[src/rtl/idct_pkg.sv]
// idct_pkg: shared FSM state type, transform size and 12-bit-scaled 8-point DCT basis T[k][n]
package idct_pkg;
   typedef enum logic [1:0] {IDLE, LOAD, COMPUTE, OUTPUT} state_e;
   localparam int N = 8;
   localparam int T [N][N] = '{
      '{1448,  1448,  1448,  1448,  1448,  1448,  1448,  1448},
      '{2008,  1702,  1137,   399,  -399, -1137, -1702, -2008},
      '{1892,   783,  -783, -1892, -1892,  -783,   783,  1892},
      '{1702,  -399, -2008, -1137,  1137,  2008,   399, -1702},
      '{1448, -1448, -1448,  1448,  1448, -1448, -1448,  1448},
      '{1137, -2008,   399,  1702, -1702,  -399,  2008, -1137},
      '{ 783, -1892,  1892,  -783,  -783,  1892, -1892,   783},
      '{ 399, -1137,  1702, -2008,  2008, -1702,  1137,  -399}
   };
endpackage

[src/rtl/idct_coef_rom.sv]
// idct_coef_rom: combinational coefficient lookup for one MAC lane
//   mode_i  : 0 = inverse (coef T[step][idx]), 1 = forward (coef T[idx][step])
//   idx_i   : output index the lane is producing
//   step_i  : sample index being accumulated this cycle
//   coef_o  : signed 13-bit coefficient
module idct_coef_rom import idct_pkg::*; (
   input  logic              mode_i,
   input  logic [2:0]        idx_i,
   input  logic [2:0]        step_i,
   output logic signed [12:0] coef_o
);
   assign coef_o = 13'(mode_i ? T[idx_i][step_i] : T[step_i][idx_i]);
endmodule

[src/rtl/idct_mac_engine.sv]
// idct_mac_engine: 8-point DCT/IDCT using NUM_MAC parallel multiply-accumulate lanes
//   clk_i, rst_ni            : clock, asynchronous active-low reset
//   start_i, mode_i          : begin a transform (IDLE only); 0 = inverse, 1 = forward
//   in_valid_i/in_ready_o    : sample handshake, in_data_i signed DATA_W sample
//   out_valid_o/out_ready_i  : result handshake, out_data_o signed OUT_W, out_index_o 0..7
//   busy_o                   : high whenever not IDLE
module idct_mac_engine import idct_pkg::*; #(
   parameter int DATA_W  = 16,
   parameter int OUT_W   = 16,
   parameter int SHIFT   = 8,
   parameter int NUM_MAC = 2
) (
   input  logic              clk_i,
   input  logic              rst_ni,
   input  logic              start_i,
   input  logic              mode_i,
   input  logic              in_valid_i,
   output logic              in_ready_o,
   input  logic [DATA_W-1:0] in_data_i,
   output logic              out_valid_o,
   input  logic              out_ready_i,
   output logic [OUT_W-1:0]  out_data_o,
   output logic [2:0]        out_index_o,
   output logic              busy_o
);
   localparam int ACC_W = DATA_W + 16;
   localparam int PASSES = N / NUM_MAC;
   localparam logic signed [ACC_W-1:0] ZERO = '0;
   localparam logic signed [ACC_W-1:0] RND = ACC_W'(2 ** (SHIFT - 1));
   localparam logic signed [ACC_W-1:0] MAXV = ACC_W'(2 ** (OUT_W - 1) - 1);
   localparam logic signed [ACC_W-1:0] MINV = ~MAXV;
   if (NUM_MAC != 1 && NUM_MAC != 2 && NUM_MAC != 4 && NUM_MAC != 8) begin : g_bad_num_mac
      $error("idct_mac_engine: NUM_MAC must be 1, 2, 4 or 8");
   end
   state_e state_q, state_d;
   logic mode_q, mode_d;
   logic [2:0] cnt_q, cnt_d, pass_q, pass_d;
   logic signed [DATA_W-1:0] x_q [N], x_d [N];
   logic signed [ACC_W-1:0] acc_q [NUM_MAC], acc_d [NUM_MAC], sum_w [NUM_MAC], rnd_w [NUM_MAC];
   logic signed [OUT_W-1:0] res_q [N], res_d [N], sat_w [NUM_MAC];
   logic signed [12:0] coef_w [NUM_MAC];
   for (genvar l = 0; l < NUM_MAC; l++) begin : g_lane
      idct_coef_rom u_rom (
         .mode_i (mode_q),
         .idx_i  (3'(pass_q * NUM_MAC + l)),
         .step_i (cnt_q),
         .coef_o (coef_w[l])
      );
      // step 0 restarts the accumulation, so no separate clear cycle is needed between passes
      assign sum_w[l] = (cnt_q == 3'd0 ? ZERO : acc_q[l]) + ACC_W'(coef_w[l]) * ACC_W'(x_q[cnt_q]);
      assign rnd_w[l] = (sum_w[l] + RND) >>> SHIFT;
      assign sat_w[l] = rnd_w[l] > MAXV ? OUT_W'(MAXV) : (rnd_w[l] < MINV ? OUT_W'(MINV) : OUT_W'(rnd_w[l]));
   end
   always_comb begin
      state_d = state_q;
      mode_d = mode_q;
      cnt_d = cnt_q;
      pass_d = pass_q;
      x_d = x_q;
      acc_d = acc_q;
      res_d = res_q;
      case (state_q)
         IDLE: if (start_i) begin
            state_d = LOAD;
            mode_d = mode_i;
            cnt_d = '0;
         end
         LOAD: if (in_valid_i) begin
            x_d[cnt_q] = $signed(in_data_i);
            cnt_d = cnt_q + 3'd1;
            if (cnt_q == 3'd7) begin
               state_d = COMPUTE;
               pass_d = '0;
            end
         end
         COMPUTE: begin
            cnt_d = cnt_q + 3'd1;
            acc_d = sum_w;
            if (cnt_q == 3'd7) begin
               for (int l = 0; l < NUM_MAC; l++) res_d[3'(pass_q * NUM_MAC + l)] = sat_w[l];
               pass_d = pass_q + 3'd1;
               if (pass_q == 3'(PASSES - 1)) state_d = OUTPUT;
            end
         end
         OUTPUT: if (out_ready_i) begin
            cnt_d = cnt_q + 3'd1;
            if (cnt_q == 3'd7) state_d = IDLE;
         end
         default: state_d = IDLE;
      endcase
   end
   always_ff @(posedge clk_i or negedge rst_ni) begin
      if (!rst_ni) begin
         state_q <= IDLE;
         mode_q <= 1'b0;
         cnt_q <= '0;
         pass_q <= '0;
         x_q <= '{default: '0};
         acc_q <= '{default: '0};
         res_q <= '{default: '0};
      end else begin
         state_q <= state_d;
         mode_q <= mode_d;
         cnt_q <= cnt_d;
         pass_q <= pass_d;
         x_q <= x_d;
         acc_q <= acc_d;
         res_q <= res_d;
      end
   end
   assign in_ready_o = state_q == LOAD;
   assign out_valid_o = state_q == OUTPUT;
   assign busy_o = state_q != IDLE;
   assign out_data_o = out_valid_o ? res_q[cnt_q] : '0;
   assign out_index_o = out_valid_o ? cnt_q : '0;
endmodule
[config.mk]
export PLATFORM = ihp-sg13g2
export DESIGN_NAME = idct_mac_engine
export DESIGN_NICKNAME = d
export VERILOG_FILES = /design/src/rtl/idct_pkg.sv /design/src/rtl/idct_coef_rom.sv /design/src/rtl/idct_mac_engine.sv
export SDC_FILE = /design/constraint.sdc
export NUM_CORES = 2
export LEC_CHECK = 0
export BUFFER_PORTS_ARGS = -buffer_cell sg13g2_buf_2
export CORE_MARGIN = 20
export CORE_UTILIZATION = 24
export DETAILED_ROUTE_END_ITERATION = 16
export PLACE_DENSITY_LB_ADDON = 0.12
export SYNTH_ARGS = -nofsm -noshare
export SYNTH_HDL_FRONTEND = slang
export SYNTH_SLANG_ARGS = --single-unit
[constraint.sdc]
create_clock -name clk_i -period 5.6 [get_ports clk_i]
set_clock_uncertainty 0.15 [all_clocks]
set_input_delay 0.28 -clock clk_i [delete_from_list [all_inputs] [get_ports clk_i]]
set_output_delay 0.28 -clock clk_i [all_outputs]
set_load 0.02 [all_outputs]
==> impl_metrics.ini <==
[outcome]
outcome = complete, but fails checks
failed_checks = negative setup slack

[sta]
final.setup.worst_slack_ns = -0.551
tightest_pin_transition_ns = 1.58
min_period_ns = 6.15
timing.fmax_mhz = 163
final_setup_violation_count = 130
fin_tns_setup_ns = -61.41
number_of_max_slew_violations_in_the_final_report = 0
rsz0062_at_grt = yes
max_fanout_violation_count = 0
worst_case_hold_slack_ns = 0.131
layout_worst_path_cycle_share = 1.10
timing.slew.headroom = 0.371
hold_viol_final = 0

[logic_synthesis]
synth_top_flop_cell = dfrbpq_1
synth_largest_area_cell = dfrbpq_1
synth.yosys.seq_area_share = 0.178
synth.net_count = 7402
syn_inst = 7380
yosysWarnings = 1
synth_cell_type_count = 42
synth.cells.most_frequent = nand2_1 (768), o21ai_1 (726), xnor2_1 (648)
synth.most_common_cell = nand2_1
mappedNetlistArea_um2 = 90400
netlist_top_cells_area = dfrbpq_1 (18%), xnor2_1 (10%), o21ai_1 (7.3%), nand2_1 (6.2%), mux2_1 (5.2%)
top_cell_type_s_share_of_synthesized_area = 0.178
postSynthAreaPerCell_um2 = 12.3
number_of_storage_elements_in_the_synthesis_netlist = 329

[floorplan]
die_height_um = 654
floorplan.die_area_um2 = 428000
ios = 44
num_rows = 161
core_region_area_um2 = 373000
floorplan.die.width_um = 654
tapCellCount = 0
initial_core_util = 0.242

[worst_setup_path]
worst-r2r-cell-count = 46
timing.rr.start = cnt_q[1]
critical_path_buf_inv_count = 17
worst_path_most_repeated_cell = buf_1
worstSetupStartpointType = flop
timing.critical_path.fanout_max = 8
worst-r2r-setup-slack_ns = -0.55
timing.critical_path.slowest_stage_cell = a221oi_1
critical_path.startpoint = cnt_q[1]
crit_path_end_kind = flop
cp_num_cells = 46
worst_path_required_time_ns = 5.65
critPathArrivalTime_ns = 6.20
cp_top_family = simple AND/OR/NAND/NOR gates
r2r_end = res_q[23]
timing.setup.critical_path_class = reg -> reg
max_stage_delay_ns = 0.26

[grt]
largest_net_degree_at_the_start_of_global_routing = 9
grtUsagemetal2 = 0.216
via_count_of_the_first_global_routing_pass = 59327
grt.busiest_layer = Metal2
grt_antenna_before_repair = 3
metal4_usage = 0.000820
global_route.overflow_total = 0
first_pass_grt_wire_length_mm = 456
grt_usage = 0.0928
globalRoutemetal3Util = 0.159

[drt]
remaining_drc_errors = 0
drt-vias-per-instance = 5.94
detailroute.wirelength.metal3_mm = 148
routed_wire_length_per_instance_um = 31.5
wl_metal4_mm = 9.78
antenna_left = 0
routed-via-count = 59692
detail_route.iter0.violations = 2914
wl_mm = 316
drt_pre_antenna_iters = 5
detail_route.wirelength.metal2_mm = 159

[cts]
ctsHtreeMaxLevel = 3
cts_made_buffers = 51
tritoncts_num_sinks = 329
clk_transition_reported_paths_ns = 0.03
clk_latency_ns = 0.33
clock_path_buffers = 3
tritoncts_clock_tree = built
cts_root_buffer = buf_16

[cells_and_area]
diodes = 0
area_growth_syn_to_layout_pct = 27.1
finish.net_count = 10062
layout.filler_cells = 26134
drive_gt1_frac = 0.110
final_util = 0.308

[placed_design]
placement.io_buffers = 43
placement.setup.worst_slack_ns = -1.14
gp_congestion = 0.516
dp.final_hpwl_mm = 269

[hold_path]
hold_path_end = res_q[31]
holdCritStartpoint = res_q[31]
min_path_cells = 2
worst_hold_path_type = reg -> reg

[job]
cap_viol_max_count = 0
[cells by family (layout without fill, tap and decap cells)]
| logic type | after synthesis | in the layout | synth area share |
|---|---|---|---|
| AND/OR/NAND/NOR | 2872 | 2872 | 0.279 |
| flip-flops | 329 | 329 | 0.178 |
| XOR/XNOR | 857 | 857 | 0.138 |
| multiplexers | 293 | 293 | 0.0667 |
| AO/OA/AOI/OAI | 1868 | 1868 | 0.210 |
| buffers and inverters | 1161 | 3827 | 0.128 |
[timing repair]
item,CTS,global route
pin swaps,158,224
endpoints found under the hold margin,133,0
endpoints found under the setup margin,142,144
hold buffers,20,0
setup buffers,129,94
resized for setup,144,112
[final cells by class]
class / instances / area [µm²] / area share
Sequential cell: 329 / 16100 / 0.140
Multi-Input combinational cell: 5890 / 63300 / 0.551
Clock inverter: 1 / 5.44 / 0.0000474
Inverter: 201 / 1110 / 0.00965
Timing Repair Buffer: 3567 / 31700 / 0.276
Clock buffer: 58 / 2630 / 0.0229
[per-stage QoR]
| step | std cells | cell area (µm²) |
|---|---|---|
| 2_1_floorplan | 7380 | 90400 |
| 3_3_place_gp | 9748 | 109000 |
| 3_5_place_dp | 9748 | 109000 |
| 4_1_cts | 9954 | 114000 |
| 5_1_grt | 10046 | 115000 |
| 6_report | 10046 | 115000 |
[cell usage in the layout, fill, tap and decap left out, types with 58 or more instances in the layout]
master	instances
nor4_1	58
buf_4	141
buf_2	461
nand4_1	115
nor3_1	192
a221oi_1	128
and2_1	138
inv_1	198
xor2_1	209
or2_1	128
nand3_1	286
o21ai_1	726
nand2_1	756
buf_8	208
nor2b_1	61
buf_16	68
a21oi_1	475
a22oi_1	277
a21o_1	207
nor2_1	582
and3_1	75
or3_1	61
xnor2_1	648
nand2b_1	157
buf_1	2727
dfrbpq_1	325
mux2_1	256
[routing by layer]
| metal | vias up | share of wire |
|---|---|---|
| Metal5 | - | 0.00073 |
| Metal4 | 21 | 0.031 |
| Metal3 | 1351 | 0.47 |
| Metal2 | 27495 | 0.50 |
| Metal1 | 30825 | - |
[flip-flops by register name (all words and copies together), names as in the netlist]
name and cells:
res_q 128, x_q 128, acc_q 64, cnt_q 3
pass_q 3, state_q 2, mode_q 1
[tightest hold or removal path: cells and delay by family (launching register included)]
family,cells,cell delay [ns]
simple gates,1,0.04
flops,1,0.17
compound gates,1,0.04
[worst max path at each step]
stage | endpoint | slack (ns)
2_1_floorplan | res_q[24] | 0.31
3_3_place_gp | res_q[1] | -1.19
3_5_place_dp | res_q[97] | -1.14
4_1_cts | res_q[65] | -0.59
5_1_grt | res_q[65] | -1.06
6_report | res_q[23] | -0.55
Power is left out: the tool's default activity adds up to more than one toggle a clock period on the data nets, which glitch-free logic cannot reach.
